### src/rtl/camera_capture.sv
// Camera byte-stream capture: pairs RGB444 bytes into pixels and drives the image buffer write port.
// Optional frame/line statistics are enabled with the CAPTURE_STATS_EN macro.
module camera_capture #(
  parameter int unsigned IMG_W  = 320,
  parameter int unsigned IMG_H  = 240,
  parameter int unsigned ADDR_W = 17,
  parameter int unsigned PIX_W  = 12
) (
  input  logic              wr_clk,
  input  logic              rst_n,
  input  logic              vsync,
  input  logic              href,
  input  logic [7:0]        cam_data,
  output logic              wren,
  output logic [ADDR_W-1:0] wraddress,
  output logic [PIX_W-1:0]  data_out,
  output logic              frame_start,
  output logic              frame_end,
`ifdef CAPTURE_STATS_EN
  output logic [15:0]       frame_count,
  output logic              line_err,
`endif
  output logic              overrun
);

  localparam int unsigned FRAME_PIX = IMG_W * IMG_H;

  typedef enum logic [1:0] {
    IDLE    = 2'd0,
    SYNC    = 2'd1,
    CAPTURE = 2'd2
  } state_e;

  state_e state_q, state_d;

  logic start_c, end_c, accept_c;

  logic              phase_q, phase_d;
  logic [3:0]        byte0_lo_q, byte0_lo_d;
  logic [ADDR_W-1:0] cnt_q, cnt_d;
  logic              wren_q, wren_d;
  logic [ADDR_W-1:0] wraddress_q, wraddress_d;
  logic [PIX_W-1:0]  data_out_q, data_out_d;
  logic              frame_start_q, frame_start_d;
  logic              frame_end_q, frame_end_d;
  logic              overrun_q, overrun_d;

  // FSM state register
  always_ff @(posedge wr_clk or negedge rst_n) begin
    if (!rst_n) state_q <= IDLE;
    else        state_q <= state_d;
  end

  // FSM next state: a frame opens only on a vsync fall seen from SYNC
  always_comb begin
    state_d = state_q;
    unique case (state_q)
      IDLE:    if (vsync)  state_d = SYNC;
      SYNC:    if (!vsync) state_d = CAPTURE;
      CAPTURE: if (vsync)  state_d = SYNC;
      default:             state_d = IDLE;
    endcase
  end

  // FSM decoded strobes
  always_comb begin
    start_c  = 1'b0;
    end_c    = 1'b0;
    accept_c = 1'b0;
    if (state_q == SYNC && !vsync)   start_c  = 1'b1;
    if (state_q == CAPTURE) begin
      end_c    = vsync;
      accept_c = !vsync && href;
    end
  end

  // Byte pairing and write-port generation; the counter is the linear address
  always_comb begin
    phase_d       = 1'b0;
    byte0_lo_d    = byte0_lo_q;
    cnt_d         = cnt_q;
    wren_d        = 1'b0;
    wraddress_d   = wraddress_q;
    data_out_d    = data_out_q;
    overrun_d     = overrun_q;
    frame_start_d = start_c;
    frame_end_d   = end_c;
    if (start_c) begin
      cnt_d     = '0;
      overrun_d = 1'b0;
    end
    if (accept_c) begin
      phase_d = ~phase_q;
      if (!phase_q) begin
        byte0_lo_d = cam_data[3:0];
      end else if (cnt_q == ADDR_W'(FRAME_PIX)) begin
        overrun_d = 1'b1;
      end else begin
        wren_d      = 1'b1;
        wraddress_d = cnt_q;
        data_out_d  = PIX_W'({byte0_lo_q, cam_data});
        cnt_d       = cnt_q + ADDR_W'(1);
      end
    end
  end

  always_ff @(posedge wr_clk or negedge rst_n) begin
    if (!rst_n) begin
      phase_q       <= 1'b0;
      byte0_lo_q    <= '0;
      cnt_q         <= '0;
      wren_q        <= 1'b0;
      wraddress_q   <= '0;
      data_out_q    <= '0;
      frame_start_q <= 1'b0;
      frame_end_q   <= 1'b0;
      overrun_q     <= 1'b0;
    end else begin
      phase_q       <= phase_d;
      byte0_lo_q    <= byte0_lo_d;
      cnt_q         <= cnt_d;
      wren_q        <= wren_d;
      wraddress_q   <= wraddress_d;
      data_out_q    <= data_out_d;
      frame_start_q <= frame_start_d;
      frame_end_q   <= frame_end_d;
      overrun_q     <= overrun_d;
    end
  end

  assign wren        = wren_q;
  assign wraddress   = wraddress_q;
  assign data_out    = data_out_q;
  assign frame_start = frame_start_q;
  assign frame_end   = frame_end_q;
  assign overrun     = overrun_q;

`ifdef CAPTURE_STATS_EN
  localparam int unsigned LINE_BYTES = 2 * IMG_W;
  localparam int unsigned LB_W       = $clog2(LINE_BYTES + 2);

  logic            href_q, href_d;
  logic [LB_W-1:0] lb_cnt_q, lb_cnt_d;
  logic [15:0]     frame_count_q, frame_count_d;
  logic            line_err_q, line_err_d;
  logic            line_end_c;

  // Per-line byte count checked at each href fall; the counter saturates
  always_comb begin
    href_d        = href;
    lb_cnt_d      = lb_cnt_q;
    frame_count_d = frame_count_q;
    line_err_d    = line_err_q;
    line_end_c    = (state_q == CAPTURE) && href_q && !href;
    if (end_c) frame_count_d = frame_count_q + 16'd1;
    if (start_c) begin
      lb_cnt_d   = '0;
      line_err_d = 1'b0;
    end else if (line_end_c) begin
      lb_cnt_d = '0;
      if (lb_cnt_q != LB_W'(LINE_BYTES)) line_err_d = 1'b1;
    end else if (accept_c && lb_cnt_q != '1) begin
      lb_cnt_d = lb_cnt_q + LB_W'(1);
    end
  end

  always_ff @(posedge wr_clk or negedge rst_n) begin
    if (!rst_n) begin
      href_q        <= 1'b0;
      lb_cnt_q      <= '0;
      frame_count_q <= '0;
      line_err_q    <= 1'b0;
    end else begin
      href_q        <= href_d;
      lb_cnt_q      <= lb_cnt_d;
      frame_count_q <= frame_count_d;
      line_err_q    <= line_err_d;
    end
  end

  assign frame_count = frame_count_q;
  assign line_err    = line_err_q;
`endif

endmodule

### config.mk
export PLATFORM = asap7
export DESIGN_NAME = camera_capture
export DESIGN_NICKNAME = d
export VERILOG_FILES = /design/src/rtl/camera_capture.sv
export SDC_FILE = /design/constraint.sdc
export NUM_CORES = 1
export LEC_CHECK = 0
export ABC_AREA = 1
export ABC_CLOCK_PERIOD_IN_PS = 525
export BUFFER_PORTS_ARGS = -buffer_cell BUFx3_ASAP7_75t_R
export CORE_AREA = 3 3 14.7 12
export CORNER = TC
export DETAILED_ROUTE_END_ITERATION = 8
export DIE_AREA = 0 0 17.7 15
export PLACE_DENSITY = 0.65
export SLEW_MARGIN = 40
export SYNTH_ARGS = -nofsm -noshare
export SYNTH_HDL_FRONTEND = slang
export SYNTH_SLANG_ARGS = --single-unit
### constraint.sdc
# times in ps, capacitances in fF
create_clock -name wr_clk -period 525 [get_ports wr_clk]
set_input_delay 0 -clock wr_clk [delete_from_list [all_inputs] [get_ports wr_clk]]
set_output_delay 0 -clock wr_clk [all_outputs]
set_load 10 [all_outputs]
### asap7_excerpts/config.mk
# From asap7/config.mk (excerpt)
# The design's config.mk overrides what is set with ?=.
export DONT_USE_CELLS          = *x1p*_ASAP7* *xp*_ASAP7*
export DONT_USE_CELLS          += SDF* ICG*
export IO_PLACER_H             ?= M4
export IO_PLACER_V             ?= M5
export MIN_ROUTING_LAYER       ?= M2
export MIN_CLK_ROUTING_LAYER   ?= M4
export MAX_ROUTING_LAYER       ?= M7
### asap7_excerpts/tech.lef
# From asap7/lef/asap7_tech_1x_201209.lef (excerpt)
LAYER M1
  TYPE ROUTING ;
  DIRECTION VERTICAL ;
  PITCH 0.036 ;
  WIDTH 0.018 ;
END M1
LAYER M2
  TYPE ROUTING ;
  DIRECTION HORIZONTAL ;
  WIDTH 0.018 ;
  PITCH 0.045 0.036 ;
END M2
LAYER M3
  TYPE ROUTING ;
  DIRECTION VERTICAL ;
  PITCH 0.036 ;
  WIDTH 0.018 ;
END M3
LAYER M4
  TYPE ROUTING ;
  DIRECTION HORIZONTAL ;
  PITCH 0.048 ;
  WIDTH 0.024 ;
END M4
LAYER M5
  TYPE ROUTING ;
  DIRECTION VERTICAL ;
  PITCH 0.048 ;
  WIDTH 0.024 ;
END M5
LAYER M6
  TYPE ROUTING ;
  DIRECTION HORIZONTAL ;
  PITCH 0.064 ;
  WIDTH 0.032 ;
END M6
LAYER M7
  TYPE ROUTING ;
  DIRECTION VERTICAL ;
  PITCH 0.064 ;
  WIDTH 0.032 ;
  TYPE ROUTING ;
  DIRECTION VERTICAL ;
END M7
# From asap7/lef/asap7sc7p5t_28_R_1x_220121a.lef (excerpt)
SITE asap7sc7p5t
  CLASS CORE ;
  SIZE 0.054 BY 0.270 ;
END asap7sc7p5t
### asap7_excerpts/setRC.tcl
# From asap7/setRC.tcl (excerpt)
# kohm/um and fF/um, for estimates until the routed wires are extracted.
set_layer_rc -layer M2 -resistance 4.62311E-02 -capacitance 1.84542E-01
set_layer_rc -layer M3 -resistance 3.63251E-02 -capacitance 1.53955E-01
set_layer_rc -layer M4 -resistance 2.03083E-02 -capacitance 1.89434E-01
set_layer_rc -layer M5 -resistance 1.93005E-02 -capacitance 1.71593E-01
set_layer_rc -layer M6 -resistance 1.18619E-02 -capacitance 1.76146E-01
set_layer_rc -layer M7 -resistance 1.25311E-02 -capacitance 1.47030E-01
set_wire_rc -signal -resistance 3.23151E-02 -capacitance 1.73323E-01
set_wire_rc -clock -resistance 5.13971E-02 -capacitance 1.44549E-01
### asap7_excerpts/cells.lib
/* An excerpt, not the whole library; the values are those that the flow read. It holds, for a
   selection of cell families, the type with the most instances after synthesis of the first run. It
   also covers part of the worst setup path after synthesis of the first run. Delay tables are given
   for some arcs of that path. All files have the units and conditions of the first. Other cells,
   attributes and tables are omitted. */
/* asap7/lib/NLDM/asap7sc7p5t_INVBUF_RVT_TT_nldm_220122.lib.gz */
library (asap7sc7p5t_INVBUF_RVT_TT_nldm_211120) {
  delay_model : table_lookup;
  capacitive_load_unit (1,ff);
  leakage_power_unit : "1pW";
  time_unit : "1ps";
  voltage_unit : "1V";
  nom_temperature : 25;
  nom_voltage : 0.7;
  operating_conditions (PVT_0P7V_25C) {
    process : 1;
    temperature : 25;
    voltage : 0.7;
  }
  cell (INVx1_ASAP7_75t_R) {
    area : 0.04374;
    leakage_power () {
      value : 51.1588;
    }
    pin (Y) {
      direction : output;
      function : "!A";
      max_capacitance : 46.08;
    }
    pin (A) {
      direction : input;
      capacitance : 0.619928;
    }
  }
}
/* asap7/lib/NLDM/asap7sc7p5t_SEQ_RVT_TT_nldm_220123.lib */
library (asap7sc7p5t_SEQ_RVT_TT_nldm_220123) {
  lu_table_template (delay_template_7x7) {
    variable_1 : input_net_transition;
    variable_2 : total_output_net_capacitance;
  }
  cell (DFFASRHQNx1_ASAP7_75t_R) {
    area : 0.37908;
    leakage_power () {
      value : 288.555;
    }
    pin (QN) {
      direction : output;
      function : "IQN";
      max_capacitance : 46.08;
      timing () {
        related_pin : "CLK";
        timing_sense : non_unate;
        timing_type : rising_edge;
        cell_fall (delay_template_7x7) {
          index_1 ("5, 10, 20, 40, 80, 160, 320");
          index_2 ("0.72, 1.44, 2.88, 5.76, 11.52, 23.04, 46.08");
          values ( \
            "52.3163, 58.133, 67.2161, 80.6453, 102.26, 141.037, 216.121", \
            "54.0278, 59.8579, 68.9454, 82.3745, 103.994, 142.767, 217.848", \
            "57.3852, 63.2169, 72.3062, 85.7377, 107.359, 146.133, 221.215", \
            "63.0432, 68.8819, 77.9739, 91.4094, 113.046, 151.79, 226.828", \
            "71.2421, 77.1001, 86.1947, 99.6339, 121.274, 160.028, 235.072", \
            "82.509, 88.3227, 97.4044, 110.844, 132.466, 171.227, 246.26", \
            "97.6352, 103.419, 112.47, 125.896, 147.549, 186.348, 261.403" \
          );
        }
      }
    }
    pin (CLK) {
      direction : input;
      capacitance : 0.462899;
    }
    pin (D) {
      direction : input;
      capacitance : 0.561679;
    }
    pin (RESETN) {
      direction : input;
      capacitance : 0.73979;
    }
    pin (SETN) {
      direction : input;
      capacitance : 1.07945;
    }
    ff (IQN,IQNN) {
      clear : "!SETN";
      clocked_on : "CLK";
      next_state : "!D";
      preset : "!RESETN";
    }
  }
}
/* asap7/lib/NLDM/asap7sc7p5t_SIMPLE_RVT_TT_nldm_211120.lib.gz */
library (asap7sc7p5t_SIMPLE_RVT_TT_nldm_211120) {
  lu_table_template (delay_template_7x7_x1) {
    variable_1 : input_net_transition;
    variable_2 : total_output_net_capacitance;
  }
  cell (NAND2x1_ASAP7_75t_R) {
    area : 0.08748;
    pin (Y) {
      direction : output;
      function : "(!A) + (!B)";
      max_capacitance : 46.08;
      timing () {
        related_pin : "A";
        timing_sense : negative_unate;
        timing_type : combinational;
        cell_rise (delay_template_7x7_x1) {
          index_1 ("5, 10, 20, 40, 80, 160, 320");
          index_2 ("0.72, 1.44, 2.88, 5.76, 11.52, 23.04, 46.08");
          values ( \
            "10.3771, 13.3413, 19.1228, 30.5845, 53.379, 98.8811, 189.833", \
            "12.0925, 15.154, 20.9162, 32.3863, 55.2153, 100.62, 191.583", \
            "15.7507, 18.7545, 24.5881, 36.0576, 58.8838, 104.254, 195.214", \
            "21.3315, 25.3203, 32.1452, 43.7216, 66.2966, 111.945, 202.613", \
            "29.1912, 34.8475, 43.9521, 58.3469, 81.6269, 126.7, 217.199", \
            "40.4332, 48.1528, 60.5689, 80.4883, 110.823, 157.212, 247.532", \
            "57.4361, 67.6185, 84.5849, 111.54, 153.242, 214.379, 309.309" \
          );
        }
      }
    }
    pin (A) {
      direction : input;
      capacitance : 0.990183;
    }
    pin (B) {
      direction : input;
      capacitance : 0.990331;
    }
  }
  cell (NOR2x1_ASAP7_75t_R) {
    area : 0.08748;
    leakage_power () {
      value : 82.0628;
    }
    pin (Y) {
      direction : output;
      function : "(!A * !B)";
      max_capacitance : 46.08;
      timing () {
        related_pin : "A";
        timing_sense : negative_unate;
        timing_type : combinational;
        cell_fall (delay_template_7x7_x1) {
          index_1 ("5, 10, 20, 40, 80, 160, 320");
          index_2 ("0.72, 1.44, 2.88, 5.76, 11.52, 23.04, 46.08");
          values ( \
            "8.83461, 11.2902, 16.0554, 25.5098, 44.2262, 81.657, 156.35", \
            "10.4794, 12.9493, 17.715, 27.2421, 45.9406, 83.2895, 157.99", \
            "13.661, 16.4268, 21.2972, 30.6636, 49.3392, 86.7716, 161.498", \
            "18.1092, 21.9899, 28.065, 37.7846, 56.781, 93.8669, 168.34", \
            "24.4864, 29.4085, 37.7984, 50.833, 71.2877, 108.57, 182.611", \
            "33.0952, 39.8485, 51.2644, 69.1063, 96.1583, 137.733, 211.773", \
            "45.3213, 54.3711, 69.6452, 93.8672, 130.264, 186.34, 269.013" \
          );
        }
      }
    }
    pin (A) {
      direction : input;
      capacitance : 1.00136;
    }
    pin (B) {
      direction : input;
      capacitance : 1.01718;
    }
  }
}
* Use of the excerpt's cells after synthesis of the first run
** Instances and area
- INVx1 :: count 63, area 2.756 um2
- DFFASRHQNx1 :: count 57, area 21.608 um2
- NOR2x1 :: count 48, area 4.199 um2
- NAND2x1 :: count 32, area 2.799 um2
- other types (22) :: count 129, area 13.661 um2
- total :: count 329, area 45.023 um2

* Worst setup path after synthesis of the first run, arc by arc
Ideal clock, no wire load.
** Launch
- Path kind :: register to register
- Clock arrival at the launching flip-flop :: 0.0 ps
** Arc by arc
- DFFASRHQNx1 :: pins CLK to QN, edge in and out rise to fall, input transition 0.0 ps, fanout 5, load 5.68 fF, cell delay 78.5 ps
- NAND2x2 :: pins B to Y, edge in and out fall to rise, input transition 55.9 ps, fanout 2, load 1.98 fF, cell delay 22.6 ps
- NOR2x1 :: pins A to Y, edge in and out rise to fall, input transition 24.9 ps, fanout 1, load 2.48 fF, cell delay 21.5 ps
- NAND3x2 :: pins B to Y, edge in and out fall to rise, input transition 24.8 ps, fanout 3, load 3.29 fF, cell delay 23.4 ps
- OAI21x1 :: pins A2 to Y, edge in and out rise to fall, input transition 28.4 ps, fanout 5, load 6.18 fF, cell delay 29.3 ps
- BUFx6f :: pins A to Y, edge in and out fall to fall, input transition 45.1 ps, fanout 10, load 7.10 fF, cell delay 31.6 ps
- OR3x1 :: pins A to Y, edge in and out fall to fall, input transition 14.0 ps, fanout 1, load 0.95 fF, cell delay 29.1 ps
- NAND2x1 :: pins A to Y, edge in and out fall to rise, input transition 13.8 ps, fanout 1, load 0.56 fF, cell delay 12.8 ps
** At the end point
- Arrival :: 248.8 ps
- Data required time :: 503.0 ps
- Path slack :: 254.2 ps

==> reports/metrics.yaml, run 1 <==
crit_type: "reg -> reg"
yosysMostFrequentCell: "INVx1"
leakage_nw: 46.87
fp.dieH_um: 15
startpoint_type: "flip-flop"
cts_tree: "done"
drive_gt1_share_pct: 28.06
drt_first_iter_violations: 48
clk_pin_slew_worst_paths_ps: 20
setup_viol: 0
synth_area_per_cell_sq_um: 0.1368
fin_tns_setup_ps: 0
fin_skew_ps: 3.950
grt-ovfl-total: 0
power_density_nw_per_um2: 4110
htreeDepth: 3
globalplace.congestion: 0.5260
final_cell_count_no_fill: 538
ant_nets: 0
grt_pass1_wl_um: 1435
area_growth_pct: 28.17
fillers: 541
ys_ff_latch: 57
worstMarginPinSlew_ps: 163.4
relSlewSlack_pct: 48.95
fin_ws_ps: 149.0
start_util_pct: 44.68
synth_ff_type: "DFFASRHQNx1"
peakVddDrop_mv: 1.318
final_cell_area_sq_um: 57.71
synth_top_cell_by_area: "DFFASRHQNx1"
grt_pass1_vias: 2944
die_area_sq_um: 265.5
cts_made_buffers: 9
crit_arrival_ps: 419
yosysTopAreaCellShare_pct: 47.99
cts_root_buffer: "BUFx4"
cts_setup_buffers: 0
clock_latency_ps: 61
rsz0062_at_grt: "no"
vias: 3093
clock_path_buffers: 2
yosysSeqAreaShare_pct: 47.99
finalCriticalPeriod_ps: 376.0
slew_viol_final: 0
placed_cells: 481
final_util_pct: 57.26
drv_cap: 0
syn-instance-count: 329
placed_cell_area_sq_um: 51.74
fp.dieW_um: 17.70
ys_types: 26
fmax_ghz: 2.660
worstPathRequired_ps: 568
io_pins: 45
grt_usage_pct: 4.210
via_per_inst: 5.749
hold_class: "in -> async"
critical_path.endpoint_type: "flip-flop"
nets: 482
r2r_slack_ps: 149
wirelength_um: 906
first_pass_iters: 4
insertedDiodeCount: 0
dpl.hpwl_um: 633.2
synth_top_cells_by_count: "INVx1, DFFASRHQNx1, NOR2x1"
crit_fanout: 27
place_ws_ps: 163.4
ys_top_cells_by_area: "DFFASRHQNx1, NOR2x1, AO21x1"
status: "finished clean"
netlist_area_sq_um: 45.02
rows: 32
async_flop_share_pct: 100.0
io_buffers: 44
drc: 0
hold_viol_final: 0
grt_max_degree: 59
ys.warnings.count: 1
cts.sinks: 57
core_sq_um: 100.8
wl_per_cell_um: 1.684
finalCritPeriodShare_pct: 71.61
power breakdown:
part | leakage (nW) | switching [W] | internal, W
Sequential | 8.23 | 0.00000388 | 0.0000823
Clock | 2.61 | 0.0000455 | 0.0000705
Combinational | 36.0 | 0.0000199 | 0.0000150
sequential cells by signal (all words and copies together), names as in the netlist:
register and cells:
byte0_lo_q 4, cnt_q 17, data_out 12, frame_end 1, frame_start 1, overrun 1
phase_q 1, state_q 2, wraddress 17, wren 1
layer usage:
metal / track usage (%) / up-vias / routed length [um]
M1: - / 1230 / -
M2: 8.854 / 1705 / 353
M3: 7.909 / 116 / 434
M4: 2.277 / 42 / 78
M5: 1.581 / 0 / 39
M6: 0 / 0 / 0
M7: 0 / - / 0
cell usage in the layout (no fill, tap or decap), drive strengths merged:
cell	netlist	routed
INV	64	64
OAI21	8	8
AND2	19	19
AOI221	1	1
AO22	2	2
AND3	6	6
AO21	40	40
BUF	13	102
AOI22	1	1
NAND3	9	9
AOI21	4	4
OR3	10	10
NOR3	3	3
OA21	4	4
AND4	1	1
DFFASRHQN	57	57
TIEHI	1	57
NOR2	50	50
NAND2	36	36
worst max-delay path, stage by stage (launching register included):
cell	delay, ps
DFFASRHQNx1	68
INVx1	15
NOR2x1	17
NAND3x1	20
NOR2x2	38
OAI21x1	28
BUFx3	39
BUFx16f	33
BUFx12	39
OR3x1	31
NAND2x1	13
logic make-up after synthesis:
logic type,after synthesis,synth area share [%]
other cells,1,0.09715
buf+inv,77,9.683
compound gates,60,13.15
simple gates,134,29.08
flops,57,47.99
per-stage QoR:
stage | power (W) | hold slack [ps]
after floorplan | 0.0001081 | -21.16
after global placement | 0.0001163 | 22.58
after detailed placement | 0.0001164 | 22.44
after CTS | 0.0002370 | 4.904
after global routing | 0.0002460 | 2.270
final | 0.0002372 | 4.804
final timing paths:
check                           cells past startpoint                      from                        to
worst max register to register                     10    state_q[0]$_DFFE_PN0P_        cnt_q[6]$_DFF_PN0_
worst max-delay path                               10    state_q[0]$_DFFE_PN0P_        cnt_q[6]$_DFF_PN0_
max in group asynchronous                           8                     rst_n       cnt_q[11]$_DFF_PN0_
worst min-delay path                                6                     rst_n       frame_end$_DFF_PN0_
min in group wr_clk                                 5               cam_data[7]   data_out[7]$_DFFE_PN0P_
worst min register to register                      2  wraddress[8]$_DFFE_PN0P_  wraddress[8]$_DFFE_PN0P_
area by class of cell:
cell class | count | area, sq um | area share [%]
Sequential cell | 57 | 21.61 | 37.44
Multi-Input combinational cell | 194 | 19.01 | 32.95
Timing Repair Buffer | 87 | 7.917 | 13.72
Inverter | 64 | 2.829 | 4.901
Tie cell | 57 | 2.493 | 4.320
Clock buffer | 15 | 1.983 | 3.436
Tap cell | 64 | 1.866 | 3.234
what timing repair did:
| item | in CTS | in global routing |
|---|---|---|
| endpoints found under the hold margin | 74 | 31 |
| gates resized for setup | 0 | 0 |
| hold buffers | 35 | 3 |
| setup endpoints to repair | 0 | 0 |
Power figures use the tool's default switching activity.
==> inputs of run 2 (changes only) <==
- ABC_CLOCK_PERIOD_IN_PS: 525 -> 375
- clock period: 525 -> 375 ps (I/O delays scaled with it)
==> run 2 against run 1 <==
  * Maximum frequency increased by 17%
  * Clock power increased by 34%
  * Worst setup slack got worse by 94 ps
  * Clock skew decreased by 0.49 ps
  * Largest power group unchanged
  * Critical path depth decreased by 2
  * Register-to-register slack got worse by 94 ps
==> reports/metrics.yaml, run 2 (synthesized netlist as in run 1, its figures left out) <==
crit_family: "simple AND/OR/NAND/NOR gates"
rows: 32
io_pins: 45
via_per_inst: 5.765
power_frac_comb_pct: 15.5
wl_m4_um: 82
r2r_start: "cnt_q[12]$_DFF_PN0_"
setup_viol: 0
hold_class: "in -> reg"
wirelength_um: 916
power.switching_w: 0.0001021
drive_gt1_share_pct: 28.36
worstSetupStartpoint: "cnt_q[12]$_DFF_PN0_"
fp.dieH_um: 15
hold_viol_final: 0
core_sq_um: 100.8
vias: 3113
final_cell_mix: "INVx1, DFFASRHQNx1, TIEHIx1"
startpoint_type: "flip-flop"
crit_path_end: "data_out[6]$_DFFE_PN0P_"
placed_cell_area_sq_um: 52.07
grt_usage_pct: 4.287
finalCritPeriodShare_pct: 85.41
globalplace.congestion: 0.5191
nets: 483
fillers: 548
reg2reg_depth: 8
clk_pin_slew_worst_paths_ps: 22
critical_path.endpoint_type: "flip-flop"
rsz0062_at_grt: "no"
start_util_pct: 44.68
wl_m2_um: 365
drt_first_iter_violations: 56
area_growth_pct: 27.49
finalCriticalPeriod_ps: 320.3
power.share.sequential_pct: 37.0
slew_viol_final: 0
worstPathRequired_ps: 431
grt_pass1_wl_um: 1468
grt_pass1_vias: 2986
dpl.hpwl_um: 654
cts_root_buffer: "BUFx4"
fin_tns_setup_ps: 0
fin_skew_ps: 3.460
cts.sinks: 57
p_int_w: 0.0002232
layout_commonest_cell: "INVx1"
insertedDiodeCount: 0
crit_type: "reg -> reg"
crit_fanout: 58
drv_cap: 0
p_clk_share_pct: 47.5
ant_nets: 0
cts_setup_buffers: 0
grt-ovfl-total: 0
die_area_sq_um: 265.5
wl_per_cell_um: 1.696
relSlewSlack_pct: 68.95
cp_num_cells: 8
crit_arrival_ps: 377
fp.dieW_um: 17.70
m3WireLength_um: 423
hold_buffers: 35
switching_share_pct: 31.37
grt_max_degree: 59
reg2reg_to: "data_out[6]$_DFFE_PN0P_"
cts_made_buffers: 9
r2r_slack_ps: 55
timing.critical_path.buf_inv: 2
postCtsResizedCells: 0
first_pass_iters: 4
status: "finished clean"
leakage_nw: 45.61
drc: 0
final_cell_area_sq_um: 57.40
clock_latency_ps: 61
cts_tree: "done"
fmax_ghz: 3.122
clock_path_buffers: 2
worstMarginPinSlew_ps: 99.35
peakVddDrop_mv: 1.763
power_density_nw_per_um2: 5668
htreeDepth: 3
path_cells: "NAND2x2, NOR2x2, NAND3x2, OAI21x1, BUFx6f, AND2x2, AO21x1, BUFx2"
slowest_stage: "DFFASRHQNx1"
crit_path_max_incr_delay_ps: 93
io_buffers: 44
final_util_pct: 56.96
## run 2: how the worst min path moves through the flow
| stage | from | end | slack (ps) | cells after the start |
|---|---|---|---|---|
| 2_1_floorplan | rst_n | byte0_lo_q[0]$_DFFE_PN0P_ | -21 | 0 |
| 3_3_place_gp | vsync | frame_end$_DFF_PN0_ | 22 | 2 |
| 3_5_place_dp | vsync | frame_end$_DFF_PN0_ | 23 | 2 |
| 4_1_cts | cam_data[4] | data_out[4]$_DFFE_PN0P_ | 4 | 5 |
| 5_1_grt | cam_data[7] | data_out[7]$_DFFE_PN0P_ | 4 | 5 |
| 6_report | cam_data[7] | data_out[7]$_DFFE_PN0P_ | 6 | 5 |
## run 2: final cells by class
class / count / area [sq um] / share of cell area (%)
sequential: 57 / 21.61 / 37.64
clock buffer: 13 / 1.677 / 2.921
tie: 57 / 2.493 / 4.343
inverter: 64 / 2.829 / 4.928
clock inverter: 3 / 0.2333 / 0.4064
timing repair buffer: 88 / 7.684 / 13.39
multi-input combinational: 194 / 19.01 / 33.12
tap: 64 / 1.866 / 3.251
## run 2: tightest hold or removal path, delay by kind of cell
| kind | cells | cell delay [ps] |
|---|---|---|
| buf+inv | 4 | 65 |
| compound gates | 1 | 19 |
## run 2: metrics by stage
step           setup slack, ps  std cells  total power [W]  hold slack, ps
6_report                 54.71        540        0.0003253           5.899
5_1_grt                  45.09        540        0.0003374           3.919
4_1_cts                  57.80        535        0.0003262           3.867
3_5_place_dp             64.32        484        0.0001634           22.50
3_3_place_gp             68.31        484        0.0001631           22.45
2_1_floorplan            104.2        385        0.0001513          -21.16
## run 2: power groups by stage
stage	clock network [W]	registers, W	logic (W)
floorplan	0	0.000123	0.0000281
global placement	0	0.000124	0.0000396
detailed placement	0	0.000124	0.0000397
CTS	0.000158	0.000120	0.0000476
global route	0.000163	0.000121	0.0000532
finish	0.000155	0.000120	0.0000503
## run 2: metal layers
layer | share of wire, % | GRT usage [%]
M7 | 0 | 0
M6 | 0 | 0
M5 | 4.8 | 1.716
M4 | 9.0 | 2.205
M3 | 46 | 7.954
M2 | 40 | 9.140
==> inputs of run 3 (changes only) <==
- ABC_CLOCK_PERIOD_IN_PS: 375 -> 270
- PLACE_DENSITY: 0.65 -> 0.68
- clock period: 375 -> 270 ps (I/O delays scaled with it)
==> run 3 against run 2 <==
  * The flow now finishes with violations (setup timing)
  * Register-to-register slack lost 58 ps
  * Critical path type unchanged
  * Highest routed layer unchanged
  * Critical endpoint is now cnt_q[10]$_DFF_PN0_
  * Routed wire length up 2.8%
  * Maximum frequency is 17% higher
  * Flip-flop and latch count is the same
  * Global-route usage is 0.073 points higher
  * Worst setup slack lost 58 ps
==> reports/metrics.yaml, run 3 (synthesized netlist as in run 1, its figures left out) <==
drt_first_iter_violations: 46
area_growth_pct: 32.48
crit_arrival_ps: 317
crit_fanout: 22
fmax_ghz: 3.658
grt-ovfl-total: 0
critical_path.endpoint_type: "flip-flop"
hold_viol_final: 0
crit_type: "reg -> reg"
power_w: 0.0004650
hold_ws_ps: 7.538
rows: 32
dpl.hpwl_um: 700.7
cts_tree: "done"
final_cell_mix: "BUFx3, INVx1, DFFASRHQNx1, TIEHIx1, NOR2x1"
drive_gt1_share_pct: 32.60
worstPathRequired_ps: 314
switching_share_pct: 28.99
status: "finished, violations left"
leakage_nw: 51.16
nets: 507
violations: "setup timing"
wl_m2_um: 376
finalCritPeriodShare_pct: 101.3
worstMarginPinSlew_ps: 180.2
peakVddDrop_mv: 2.370
io_buffers: 44
core_sq_um: 100.8
final_cell_area_sq_um: 59.65
die_area_sq_um: 265.5
wl_m4_um: 104
globalplace.congestion: 0.5376
slew_viol_final: 0
ant_nets: 0
drv_cap: 0
fp.dieW_um: 17.70
m3WireLength_um: 425
power_frac_comb_pct: 14.1
io_pins: 45
cts_root_buffer: "BUFx4"
cts.sinks: 57
p_int_w: 0.0003301
clock_path_buffers: 2
vias: 3222
fp.dieH_um: 15
clock_latency_ps: 61
grt_max_degree: 58
hold_class: "in -> reg"
fin_skew_ps: 4.251
placed_cell_area_sq_um: 54.54
power.share.sequential_pct: 36.0
startpoint_type: "flip-flop"
clk_pin_slew_worst_paths_ps: 20
htreeDepth: 3
setup_viol: 4
start_util_pct: 44.68
first_pass_iters: 3
drc: 0
via_per_inst: 5.713
wl_per_cell_um: 1.670
wirelength_um: 942
finalCriticalPeriod_ps: 273.4
grt_pass1_wl_um: 1496
p_clk_share_pct: 49.9
grt_pass1_vias: 3055
grt_usage_pct: 4.360
rsz0062_at_grt: "yes"
insertedDiodeCount: 0
fin_ws_ps: -3.388
layout_commonest_cell: "BUFx3"
relSlewSlack_pct: 43.67
cts_made_buffers: 9
power_density_nw_per_um2: 7795
power.switching_w: 0.0001348
## run 3: changes by cell type in the layout (fill, tap and decap cells not counted), moves of 2 or more
cell,previous run,this run
BUFx16f,2,0
BUFx2,37,33
BUFx3,48,77
BUFx6f,1,3
BUFx8,2,4
INVx3,3,1
NOR2x1,48,45
NOR2x2,2,5
## run 3: power groups by stage
stage	Sequential (W)	Combinational (W)	Clock, W
floorplan	0.000171	0.0000391	0
global placement	0.000172	0.0000557	0
detailed placement	0.000172	0.0000560	0
CTS	0.000167	0.0000651	0.000234
global route	0.000168	0.0000698	0.000243
finish	0.000167	0.0000657	0.000232
## run 3: repair_timing
item                                   CTS  global route
setup buffers                            1             3
endpoints found under the hold margin   73            13
hold buffers                            31             2
pin swaps                                0             1
setup endpoints to repair                9            19
gates resized for setup                  3             3
## run 3: final timing paths
path	start	to	slack [ps]	depth (start not counted)
setup / recovery	cnt_q[0]$_DFF_PN0_	cnt_q[10]$_DFF_PN0_	-3	7
hold / removal	cam_data[6]	data_out[6]$_DFFE_PN0P_	8	5
setup reg to reg	cnt_q[0]$_DFF_PN0_	cnt_q[10]$_DFF_PN0_	-3	7
hold reg to reg	wraddress[14]$_DFFE_PN0P_	wraddress[14]$_DFFE_PN0P_	70	2
max in group asynchronous	rst_n	byte0_lo_q[2]$_DFFE_PN0P_	216	4
min in group asynchronous	rst_n	wraddress[5]$_DFFE_PN0P_	9	4
## run 3: critical path: stages, from the launching register on
cell and delay [ps]:
DFFASRHQNx1 73, NAND2x1 22, INVx1 19, NAND3x1 22
OAI21x1 28, BUFx6f 35, OR3x1 37, NAND2x1 11
## run 3: final cells by class
| cell class | instances | area [sq um] |
|---|---|---|
| sequential | 57 | 21.61 |
| fill | 540 | 41.13 |
| clock buffer | 16 | 2.100 |
| timing repair buffer | 112 | 9.506 |
| tap | 64 | 1.866 |
| inverter | 64 | 2.829 |
| multi-input combinational | 194 | 19.25 |
| tie | 57 | 2.493 |
## run 3: metal layers
metal	global-route usage [%]	share of wire, %
M7	0	0
M4	2.364	11
M3	7.932	45
M2	9.621	40
M6	0	0
M5	1.445	3.8
## run 3: through the flow
stage          worst slack (ps)  instances  util [%]  setup TNS (ps)
2_1_floorplan           -0.7821        385         -          -3.923
3_3_place_gp             0.3580        511     54.12               0
3_5_place_dp             -3.985        511     54.12          -22.64
4_1_cts                   1.226        559     58.59               0
5_1_grt                  -9.973        564     59.19          -120.7
6_report                 -3.388        564     59.19          -6.344
